==> src/rtl/beat_period_estimator.sv <==
// Beat period estimator: turns baton direction-change flags into accepted beats and
// reports the mean of the last four accepted beat-to-beat intervals in camera clock cycles.
module beat_period_estimator #(
  parameter int COUNT_WIDTH  = 28,
  parameter int MIN_INTERVAL = 2_000_000,
  parameter int MAX_INTERVAL = 200_000_000
) (
  input  logic                   clk_camera_in,
  input  logic                   rst_in,
  input  logic                   beat_in,
  output logic                   beat_out,
  output logic [COUNT_WIDTH-1:0] period_out,
  output logic                   period_valid_out,
  output logic                   timeout_out
);

  localparam int SUM_W = COUNT_WIDTH + 2;
  localparam logic [COUNT_WIDTH-1:0] MIN_C = COUNT_WIDTH'(MIN_INTERVAL);
  localparam logic [COUNT_WIDTH-1:0] MAX_C = COUNT_WIDTH'(MAX_INTERVAL);

  typedef enum logic {S_IDLE, S_TIMING} state_t;

  function automatic logic [COUNT_WIDTH-1:0] f_sat_inc(input logic [COUNT_WIDTH-1:0] c);
    return (c >= MAX_C) ? MAX_C : c + COUNT_WIDTH'(1);
  endfunction

  function automatic logic [COUNT_WIDTH-1:0] f_mean4(input logic [SUM_W-1:0] s);
    return COUNT_WIDTH'(s >> 2);
  endfunction

  state_t                 r_state;
  logic                   r_beat_d;
  logic [COUNT_WIDTH-1:0] r_count;
  logic [COUNT_WIDTH-1:0] r_hist [4];
  logic [1:0]             r_wptr;
  logic [2:0]             r_fill;
  logic [SUM_W-1:0]       r_sum;

  logic                   w_edge;
  logic                   w_timeout;
  logic                   w_accept;
  logic                   w_start;
  logic                   w_full;
  logic [COUNT_WIDTH-1:0] w_oldest;
  logic [SUM_W-1:0]       w_sum_next;

  // Timeout has priority; an edge in the timeout cycle becomes a fresh start.
  assign w_edge     = beat_in & ~r_beat_d;
  assign w_timeout  = (r_state == S_TIMING) && (r_count == MAX_C);
  assign w_accept   = (r_state == S_TIMING) && w_edge && !w_timeout &&
                      (r_count >= MIN_C) && (r_count < MAX_C);
  assign w_start    = w_edge && ((r_state == S_IDLE) || w_timeout);
  assign w_full     = (r_fill == 3'd4);
  assign w_oldest   = w_full ? r_hist[r_wptr] : '0;
  assign w_sum_next = r_sum - SUM_W'(w_oldest) + SUM_W'(r_count);

  always_ff @(posedge clk_camera_in) begin
    if (rst_in) begin
      r_state          <= S_IDLE;
      r_beat_d         <= 1'b0;
      r_count          <= '0;
      r_wptr           <= '0;
      r_fill           <= '0;
      r_sum            <= '0;
      for (int i = 0; i < 4; i++) r_hist[i] <= '0;
      beat_out         <= 1'b0;
      timeout_out      <= 1'b0;
      period_out       <= '0;
      period_valid_out <= 1'b0;
    end else begin
      r_beat_d    <= beat_in;
      beat_out    <= w_start | w_accept;
      timeout_out <= w_timeout;

      // Stage 1: history/sum update; stage 2: registered mean from the updated sum.
      if (w_timeout) begin
        r_wptr           <= '0;
        r_fill           <= '0;
        r_sum            <= '0;
        for (int i = 0; i < 4; i++) r_hist[i] <= '0;
        period_out       <= '0;
        period_valid_out <= 1'b0;
      end else begin
        if (w_accept) begin
          r_hist[r_wptr] <= r_count;
          r_wptr         <= r_wptr + 2'd1;
          r_sum          <= w_sum_next;
          if (!w_full) r_fill <= r_fill + 3'd1;
        end
        period_valid_out <= w_full;
        period_out       <= w_full ? f_mean4(r_sum) : '0;
      end

      if (w_start || w_accept) begin
        r_state <= S_TIMING;
        r_count <= COUNT_WIDTH'(1);
      end else if (w_timeout) begin
        r_state <= S_IDLE;
        r_count <= '0;
      end else if (r_state == S_TIMING) begin
        r_count <= f_sat_inc(r_count);
      end
    end
  end

endmodule

==> config.mk <==
export PLATFORM = asap7
export DESIGN_NAME = beat_period_estimator
export DESIGN_NICKNAME = d
export VERILOG_FILES = /design/src/rtl/beat_period_estimator.sv
export SDC_FILE = /design/constraint.sdc
export NUM_CORES = 1
export LEC_CHECK = 0
export BUFFER_PORTS_ARGS = -buffer_cell BUFx2_ASAP7_75t_R
export CORE_MARGIN = 1
export CORE_UTILIZATION = 45
export CORNER = TC
export DETAILED_ROUTE_END_ITERATION = 8
export SYNTH_ARGS = -nofsm -noshare
export SYNTH_HDL_FRONTEND = slang
export SYNTH_SLANG_ARGS = --single-unit
==> constraint.sdc <==
# times in ps, capacitances in fF
create_clock -name clk_camera_in -period 1368 [get_ports clk_camera_in]
set_input_delay 205.2 -clock clk_camera_in [delete_from_list [all_inputs] [get_ports clk_camera_in]]
set_output_delay 205.2 -clock clk_camera_in [all_outputs]
set_load 1 [all_outputs]
==> out/metrics.cfg, run 1 <==
[clock_tree]
numCtsBuffers = 26
cts_setup_buffers = 0
cts_htree_levels = 1
cts_hold_buf = 0
cts_tree = built
clkLatencyLatePin_ps = 100
clock_sinks = 210
clkTransAtPathRegs_ps = 16
cts_root_buffer = BUFx4
cts_buffer_depth = 3
cts_resized = 0

[yosys]
synth_nets = 1374
yosysWarnings = 1
synth-seq-cells = 210
yosys.cell_types.count = 36
synth-seq-area-share_pct = 35.4
avgSynthCellArea_um2 = 0.129
synthesis.area_um2 = 173
netlist_instances = 1343
synthFlopType = DFFHQNx1
async_reset_ff_share_pct = 0

[grt]
grt_usage_pct = 8.95
top_usage_layer = M2
grt_max_degree = 67
m2_usage_pct = 22.0
gr-total-overflow = 0
grt_pass1_wl_mm = 5.34
grt_pass1_vias = 10000
grtUsagem4_pct = 1.74
use_m3_pct = 18.1

[timing]
tightest_slew_ps = 254
max_clock_freq_mhz = 1270
skew_ps = 7.08
finalCriticalPeriod_ps = 787
rsz0062_at_grt = no
min_period_over_period_pct = 57.5
slew-limit-headroom_pct = 20.8
drv_slew = 0
finalHoldViolCount = 0
fin_tns_setup_ps = 0
setup_viol = 0

[run]
maxCapViolCount = 0

[detailed_routing]
ant_nets = 0
vias = 11200
wl_mm = 3.41
drt-initial-drc-count = 288
via_per_inst = 7.60
detail_route.wl_per_cell_um = 2.31
drtPass1Iterations = 4
drc_errors = 0

[power]
powerDensity_nw_per_um2 = 1900
p_leak_uw = 0.187
ir_drop_mv = 0.870

[placement]
hpwl_mm = 2.39
io_buffers = 33
gp_congestion = 0.563

[cells_and_area]
antennaDiodeCount = 0
final_core_util_pct = 47.2
layout_commonest_cell = DFFHQNx1
drive_gt1_share_pct = 29.9
nFillCells = 1967
mostFrequentLayoutCells = 209 x DFFHQNx1, 168 x INVx1, 131 x OAI21x1, 113 x NAND2x1, 105 x OR3x1
area_growth_syn_to_layout_pct = 3.67
finalNetCount = 1343

[worst_setup_path]
required_ps = 1452
path_max_fanout = 29
cpMaxStageDelayCell = FAx1
worstPathCellList = INVx1 > OA211x2 > OAI21x1 > FAx1 > XOR2x2 > OA211x2 > OA21x2 > OAI21x1 > AND4x1 > OA211x2 > OR4x1 > XNOR2x2 > AND2x2
path_class = flip-flop to flip-flop
arrival_ps = 871
crit_end = r_sum[28]
endpoint_kind = flip-flop
cpPeakStageDelay_ps = 139
worst_setup_path_start_kind = flip-flop
r2r_cells = 13
r2r_setup_slack_ps = 581
worstReg2RegEnd = r_sum[28]
crit_top_cell = OA211x2

[floorplanning]
num_rows = 72
start_util_pct = 45.6
die_h_um = 21.6
ioPinCount = 34
die_area_um2 = 467
coreArea_um2 = 380
die_x_um = 21.6

[hold_path]
worstHoldPathType = flip-flop to flip-flop
min_from = r_hist[3][8]

[outcome]
status = completed

## cells in the mapped netlist, types with 2 or more instances
cell type	instances	area share (%)
AND2x2	42	2.1
AND3x1	52	2.6
AND4x1	15	0.88
AND5x1	2	0.13
AO211x2	2	0.27
AO21x1	23	1.2
AO221x1	2	0.17
AO22x1	2	0.15
AO31x2	2	0.27
AOI211x1	5	0.51
AOI21x1	9	0.61
AOI221x1	2	0.24
BUFx2	99	4.2
BUFx3	4	0.20
DFFHQNx1	210	35
FAx1	28	3.3
INVx1	168	4.2
MAJx2	20	1.5
NAND2x1	113	5.7
NOR2x1	16	0.81
OA211x2	89	6.0
OA21x2	40	2.4
OA22x2	6	0.51
OA31x2	6	0.76
OAI21x1	131	8.8
OAI22x1	28	2.4
OR2x2	31	1.6
OR3x1	105	5.3
OR4x1	14	0.83
OR5x1	5	0.34
XNOR2x2	30	2.8
XOR2x2	38	3.5
## cells by family (layout without fill, tap and decap cells)
group	count (synthesis)	in the layout	synth area share, %
and+or+nand+nor	396	396	20.4
AOI/OAI and AO/OA	349	349	24.4
buffers and inverters	271	258	8.62
DFF	210	210	35.4
xor gates and xnor gates	69	69	6.40
adders and majority gates	48	48	4.82
## critical path, delay by kind of cell (launching register included)
family | cells | cell delay [ps]
AO/OA/AOI/OAI | 6 | 201
XOR/XNOR | 2 | 99
adder cells (fa/ha/maj) | 1 | 139
buffers and inverters | 1 | 119
flip-flops | 1 | 129
AND/OR/NAND/NOR | 3 | 75
## layout make-up
class / instances / area [um2] / share of cell area [%]
clock inverters: 1 / 0.0729 / 0.0406
repair buffers: 44 / 3.37 / 1.88
flip-flops and latches: 210 / 61.3 / 34.1
inverters: 168 / 7.35 / 4.09
multi-input cells: 862 / 97.0 / 54.0
clock buffers: 45 / 6.25 / 3.49
well taps: 144 / 4.20 / 2.34
## worst min-delay path by stage
| stage | to | cells after the start |
|---|---|---|
| final | r_hist[3][8] | 1 |
| after global routing | r_hist[3][4] | 1 |
| after CTS | r_hist[3][25] | 1 |
| after detailed placement | r_hist[3][25] | 1 |
| after global placement | r_hist[3][9] | 1 |
| after floorplan | r_hist[3][1] | 1 |
## sequential cells by signal, summed over array words and instances, names as in the netlist, named ones only
signal	count
r_state	1
r_sum	30
r_count	28
r_fill	3
period_valid_out	1
beat_out	1
r_wptr	2
period_out	28
timeout_out	1
r_hist	112
r_beat_d	1
## where the power goes
group,internal [uW],switching (uW)
logic,4.21,6.40
registers,183,0.740
clock network,82.5,64.8
## per-layer routing
metal,wire length (um),share of wire (%),up-vias
M1,-,-,4415
M2,1440,42,6299
M3,1650,48,428
M4,256,7.5,62
M5,63,1.8,0
M6,0,0,0
M7,0,0,-
## metrics by stage
step	cells	total power [uW]	hold WS (ps)	instance area (um2)	setup slack, ps
finish	1474	342	52.3	179	581
CTS	1474	344	52.7	179	578
detailed placement	1428	200	52.6	173	577
global placement	1428	200	52.2	173	579
global route	1474	350	53.7	179	542
floorplan	1343	199	50.9	173	757
(Power assumes the default switching activity.)
==> inputs of run 2 (changes only) <==
--- a/config.mk
+++ b/config.mk
@@ -10,6 +10,7 @@
 export CORE_UTILIZATION = 45
 export CORNER = TC
 export DETAILED_ROUTE_END_ITERATION = 8
+export PLACE_DENSITY = 0.65
 export SYNTH_ARGS = -nofsm -noshare
 export SYNTH_HDL_FRONTEND = slang
 export SYNTH_SLANG_ARGS = --single-unit
==> constraint.sdc (replaced) <==
# times in ps, capacitances in fF
create_clock -name clk_camera_in -period 650 [get_ports clk_camera_in]
set_input_delay 97.5 -clock clk_camera_in [delete_from_list [all_inputs] [get_ports clk_camera_in]]
set_output_delay 97.5 -clock clk_camera_in [all_outputs]
set_load 1 [all_outputs]
==> run 2 against run 1 <==
Sequential cell count did not move. Global-route usage rose by 0.15 points. Die area did not move. Critical endpoint is now r_sum[25].
==> out/metrics.cfg, run 2 (synthesis gave the netlist of run 1 again) <==
[floorplanning]
die_x_um = 21.6
die_area_um2 = 467
ioPinCount = 34
coreArea_um2 = 380
die_h_um = 21.6
num_rows = 72
start_util_pct = 45.6

[placement]
dpl_worst_slack_ps = 36.0
io_buffers = 33
gp_congestion = 0.568
hpwl_mm = 2.47
placedCellCount = 1446

[detailed_routing]
detail_route.wl_per_cell_um = 2.35
route.m4.wl_um = 274
drt-initial-drc-count = 286
m2Wirelength_mm = 1.41
drc_errors = 0
vias = 11400
drtPass1Iterations = 4
wl_mm = 3.51
ant_nets = 0
via_per_inst = 7.63
route.m3.wl_mm = 1.76

[clock_tree]
clock_sinks = 210
clkLatencyLatePin_ps = 101
clkTransAtPathRegs_ps = 17
cts_tree = built
cts_htree_levels = 1
cts_root_buffer = BUFx4
numCtsBuffers = 26
cts_resized = 0
cts_buffer_depth = 3
cts_hold_buf = 0
cts_setup_buffers = 0

[worst_setup_path]
r2r_setup_slack_ps = 22
endpoint_kind = flip-flop
arrival_ps = 705
required_ps = 727
cpMaxStageDelayCell = FAx1
worstReg2RegEnd = r_sum[25]
worst_setup_path_start_kind = flip-flop
crit_family = compound AO/OA/AOI/OAI gates
path_class = flip-flop to flip-flop
crit_top_cell = OAI21x1
path_max_fanout = 44
r2r_cells = 13
crit_buf_inv = 1
worstPathCellList = BUFx6f > OA211x2 > OAI21x1 > FAx1 > XOR2x2 > NAND2x1 > OR3x1 > OR4x1 > AO21x1 > OAI21x1 > AO22x1 > XNOR2x2 > AOI21x1
cpPeakStageDelay_ps = 93

[timing]
min_period_over_period_pct = 96.6
max_clock_freq_mhz = 1590
tightest_slew_ps = 239
setup_viol = 0
slew-limit-headroom_pct = 25.3
rsz0062_at_grt = no
drv_slew = 0
fin_tns_setup_ps = 0
skew_ps = 9.24
finalCriticalPeriod_ps = 628
setup_ws_ps = 22.3
finalHoldViolCount = 0

[cells_and_area]
final_core_util_pct = 48.0
reg_top3 = r_hist (112), r_sum (30)
mostFrequentLayoutCells = 209 x DFFHQNx1, 168 x INVx1, 131 x OAI21x1, 113 x NAND2x1, 105 x OR3x1
layout_commonest_cell = DFFHQNx1
antennaDiodeCount = 0
area_growth_syn_to_layout_pct = 5.33
finalNetCount = 1361
instances_no_fill = 1492
largest_register_ffs = 112
drive_gt1_share_pct = 30.9
max_flop_register = r_hist

[power]
ir_drop_mv = 1.31
p_seq_share_pct = 52.0
p_switching_uw = 156
internal_power_uw = 584
p_leak_uw = 0.193
clkPwrFrac_pct = 44.7
p_comb_share_pct = 3.3
powerDensity_nw_per_um2 = 4060
netSwitchingFraction_pct = 21.0

[grt]
grt_pass1_vias = 10200
grt_max_degree = 60
gr-total-overflow = 0
grt_usage_pct = 9.10
grt_pass1_wl_mm = 5.41

[hold_path]
worstHoldEndpoint = r_beat_d
holdPathStages = 2
min_from = beat_in
worstHoldPathType = input port to flip-flop

[outcome]
status = completed

[run]
maxCapViolCount = 0

==> run 2: cell types whose count changed in the layout (fill, tap and decap cells not counted) <==
| cell | before | now |
|---|---|---|
| CKINVDCx6p67 | 0 | 1 |
| BUFx4f | 7 | 8 |
| INVx3 | 1 | 0 |
| BUFx10 | 1 | 5 |
| BUFx2 | 43 | 39 |
| BUFx6f | 0 | 8 |
| BUFx3 | 11 | 20 |
==> run 2: layout make-up <==
class | count | area, um2
flip-flops and latches | 210 | 61.3
multi-input cells | 862 | 97.0
fillers | 1889 | 198
well taps | 144 | 4.20
clock buffers | 45 | 6.69
inverters | 168 | 7.35
clock inverters | 1 | 0.350
repair buffers | 62 | 5.53
==> run 2: worst max-delay path by stage <==
| stage | from | endpoint | slack, ps | cells after the start |
|---|---|---|---|---|
| 6_report | flip-flop | r_sum[25] | 22 | 13 |
| 5_1_grt | flip-flop | r_sum[25] | 6 | 13 |
| 4_1_cts | flip-flop | r_sum[25] | 32 | 13 |
| 3_5_place_dp | flip-flop | r_sum[29] | 36 | 15 |
| 3_3_place_gp | flip-flop | r_sum[29] | 42 | 15 |
| 2_1_floorplan | flip-flop | r_sum[28] | 39 | 15 |
==> run 2: per-layer routing <==
metal	share of wire [%]	vias to the layer above	global-route usage, %
M7	0	-	0
M6	0	0	0
M5	1.7	0	1.53
M4	7.8	46	1.72
M3	50	480	19.3
M2	40	6400	21.4
M1	-	4452	-
==> run 2: power by group through the flow <==
stage          logic [uW]  clock network (uW)  registers, uW
3_5_place_dp         24.1                   0            398
2_1_floorplan        21.9                   0            397
5_1_grt              25.0                 349            384
4_1_cts              24.1                 335            385
6_report             24.1                 331            385
3_3_place_gp         24.1                   0            398
==> run 2: through the flow <==
stage | hold slack [ps] | total power (uW) | area (um2)
after floorplan | 50.9 | 419 | 173
after global placement | 52.3 | 422 | 175
after detailed placement | 52.6 | 422 | 175
after CTS | 15.3 | 745 | 182
after global routing | 11.1 | 758 | 182
final | 19.4 | 740 | 182
==> inputs of run 3 (changes only) <==
--- a/config.mk
+++ b/config.mk
@@ -10,7 +10,6 @@
 export CORE_UTILIZATION = 45
 export CORNER = TC
 export DETAILED_ROUTE_END_ITERATION = 8
-export PLACE_DENSITY = 0.65
 export SYNTH_ARGS = -nofsm -noshare
 export SYNTH_HDL_FRONTEND = slang
 export SYNTH_SLANG_ARGS = --single-unit
==> constraint.sdc (replaced) <==
# times in ps, capacitances in fF
create_clock -name clk_camera_in -period 620 [get_ports clk_camera_in]
set_input_delay 93 -clock clk_camera_in [delete_from_list [all_inputs] [get_ports clk_camera_in]]
set_output_delay 93 -clock clk_camera_in [all_outputs]
set_load 1 [all_outputs]
==> run 3 against run 2 <==
Sequential share of layout area decreased by 0.30 points. First-iteration DRC count fell by 16%. Die area did not move. Final cell count increased by 1.3%. Critical path depth increased by 1. Non-clock buffer count up 15. Hold slack lost 7.7 ps. Power up 7.4%. Maximum frequency rose by 4.2%. Routed wire length increased by 1.0%.
==> out/metrics.cfg, run 3 (synthesis gave the netlist of run 1 again) <==
[worst_setup_path]
crit_end = r_sum[28]
worstPathCellList = BUFx6f > NAND2x1 > OA211x2 > OAI21x1 > FAx1 > XOR2x2 > OA211x2 > OA21x2 > OAI21x1 > AND4x1 > OA211x2 > OR4x1 > XNOR2x2 > AND2x2
crit_top_cell = OA211x2
required_ps = 706
endpoint_kind = flip-flop
arrival_ps = 688
crit_family = compound AO/OA/AOI/OAI gates
path_class = flip-flop to flip-flop
cpMaxStageDelayCell = FAx1
cpPeakStageDelay_ps = 141
r2r_setup_slack_ps = 18
worstReg2RegEnd = r_sum[28]
path_depth = 14
crit_buf_inv = 1
worst_setup_path_start_kind = flip-flop
r2r_cells = 14
path_max_fanout = 18

[clock_tree]
cts_hold_buf = 0
clkTransAtPathRegs_ps = 16
cts_buffer_depth = 3
cts_htree_levels = 1
clock_sinks = 210
numCtsBuffers = 27
cts_root_buffer = BUFx4
clkLatencyLatePin_ps = 103
cts_tree = built

[floorplanning]
die_area_um2 = 467
coreArea_um2 = 380
num_rows = 72
ioPinCount = 34
die_h_um = 21.6
start_util_pct = 45.6
die_x_um = 21.6

[power]
p_switching_uw = 166
internal_power_uw = 629
p_seq_share_pct = 50.8
p_comb_share_pct = 3.2
ir_drop_mv = 1.39
p_leak_uw = 0.197
powerDensity_nw_per_um2 = 4320
clkPwrFrac_pct = 46.0
netSwitchingFraction_pct = 20.8

[cells_and_area]
finalNetCount = 1377
final_area_um2 = 184
antennaDiodeCount = 0
layout_commonest_cell = DFFHQNx1
largest_register_ffs = 112
max_flop_register = r_hist
area_growth_syn_to_layout_pct = 6.29
reg_top3 = r_hist (112), r_sum (30)
drive_gt1_share_pct = 31.8
mostFrequentLayoutCells = 209 x DFFHQNx1, 168 x INVx1, 131 x OAI21x1, 113 x NAND2x1, 105 x OR3x1

[timing]
drv_slew = 0
rsz0062_at_grt = no
max_clock_freq_mhz = 1660
finalCriticalPeriod_ps = 602
fin_tns_setup_ps = 0
slew-limit-headroom_pct = 42.0
setup_ws_ps = 17.6
min_period_over_period_pct = 97.2
finalHoldViolCount = 0
setup_viol = 0
skew_ps = 8.19
tightest_slew_ps = 186

[placement]
gp_congestion = 0.581
io_buffers = 33
placed_area_um2 = 176
dpl_worst_slack_ps = 18.0
hpwl_mm = 2.55

[outcome]
status = completed

[detailed_routing]
vias = 11300
via_per_inst = 7.50
drt-initial-drc-count = 241
drc_errors = 0
detail_route.wl_per_cell_um = 2.34
wl_mm = 3.54
drtPass1Iterations = 4
ant_nets = 0

[grt]
grt_pass1_wl_mm = 5.42
grt_max_degree = 61
grt_pass1_vias = 10100
gr-total-overflow = 0
grt_usage_pct = 9.17

[run]
maxCapViolCount = 0

[hold_path]
min_from = beat_in
worstHoldPathType = input port to flip-flop

run 3: cell types whose count changed in the layout (fill, tap and decap cells not counted), sizes merged:
cell | previous run | this run
BUF | 107 | 125
CKINVDC | 1 | 0
INV | 168 | 170
run 3: routing by layer:
layer / vias up / wire [um] / global-route usage (%)
M3: 439 / 1700 / 18.3
M6: 0 / 0 / 0
M4: 51 / 253 / 1.38
M5: 0 / 64 / 1.60
M2: 6357 / 1520 / 23.2
M7: - / 0 / 0
M1: 4487 / - / -
run 3: repair_timing:
action | in CTS | in global routing
resized for setup | 0 | 0
hold endpoints to repair | 0 | 0
endpoints found under the setup margin | 0 | 3
setup buffers | 0 | 4
run 3: worst register-to-register path: cells and delay by family, from the launching register on:
| family | cells | stage delay [ps] |
|---|---|---|
| fa+ha+maj | 1 | 141 |
| buf+inv | 1 | 29 |
| simple gates | 4 | 96 |
| compound gates | 6 | 153 |
| xor+xnor | 2 | 98 |
| flops | 1 | 70 |
run 3: final cells by class:
type                       count  area [um2]
clock buffer                  48        7.19
clock inverter                 2       0.146
tap                          144        4.20
inverter                     168        7.35
fill                        1916         196
timing repair buffer          77        6.90
multi-input combinational    862        97.0
sequential                   210        61.3
run 3: power by group through the flow:
stage / Sequential [uW] / Clock [uW] / Combinational (uW)
finish: 404 / 366 / 25.1
global route: 403 / 384 / 26.3
CTS: 404 / 370 / 25.3
detailed placement: 417 / 0 / 25.1
global placement: 417 / 0 / 25.3
floorplan: 416 / 0 / 22.9
run 3: stage by stage:
step                      hold WS (ps)  util, %  std cells  total power (uW)
final                             11.7     48.4       1511               795
after global routing              3.62     48.4       1511               813
after CTS                         7.16     48.3       1507               800
after detailed placement          52.6     46.4       1457               442
after global placement            52.2     46.4       1457               442
after floorplan                   50.9        -       1343               439
run 3: worst min-delay path by stage:
stage / depth (start not counted) / slack, ps / end
after floorplan: 1 / 51 / r_hist[3][1]
final: 2 / 12 / r_beat_d
after CTS: 2 / 7 / r_beat_d
after global routing: 2 / 4 / r_beat_d
after detailed placement: 1 / 53 / r_hist[3][19]
after global placement: 1 / 52 / r_hist[3][4]
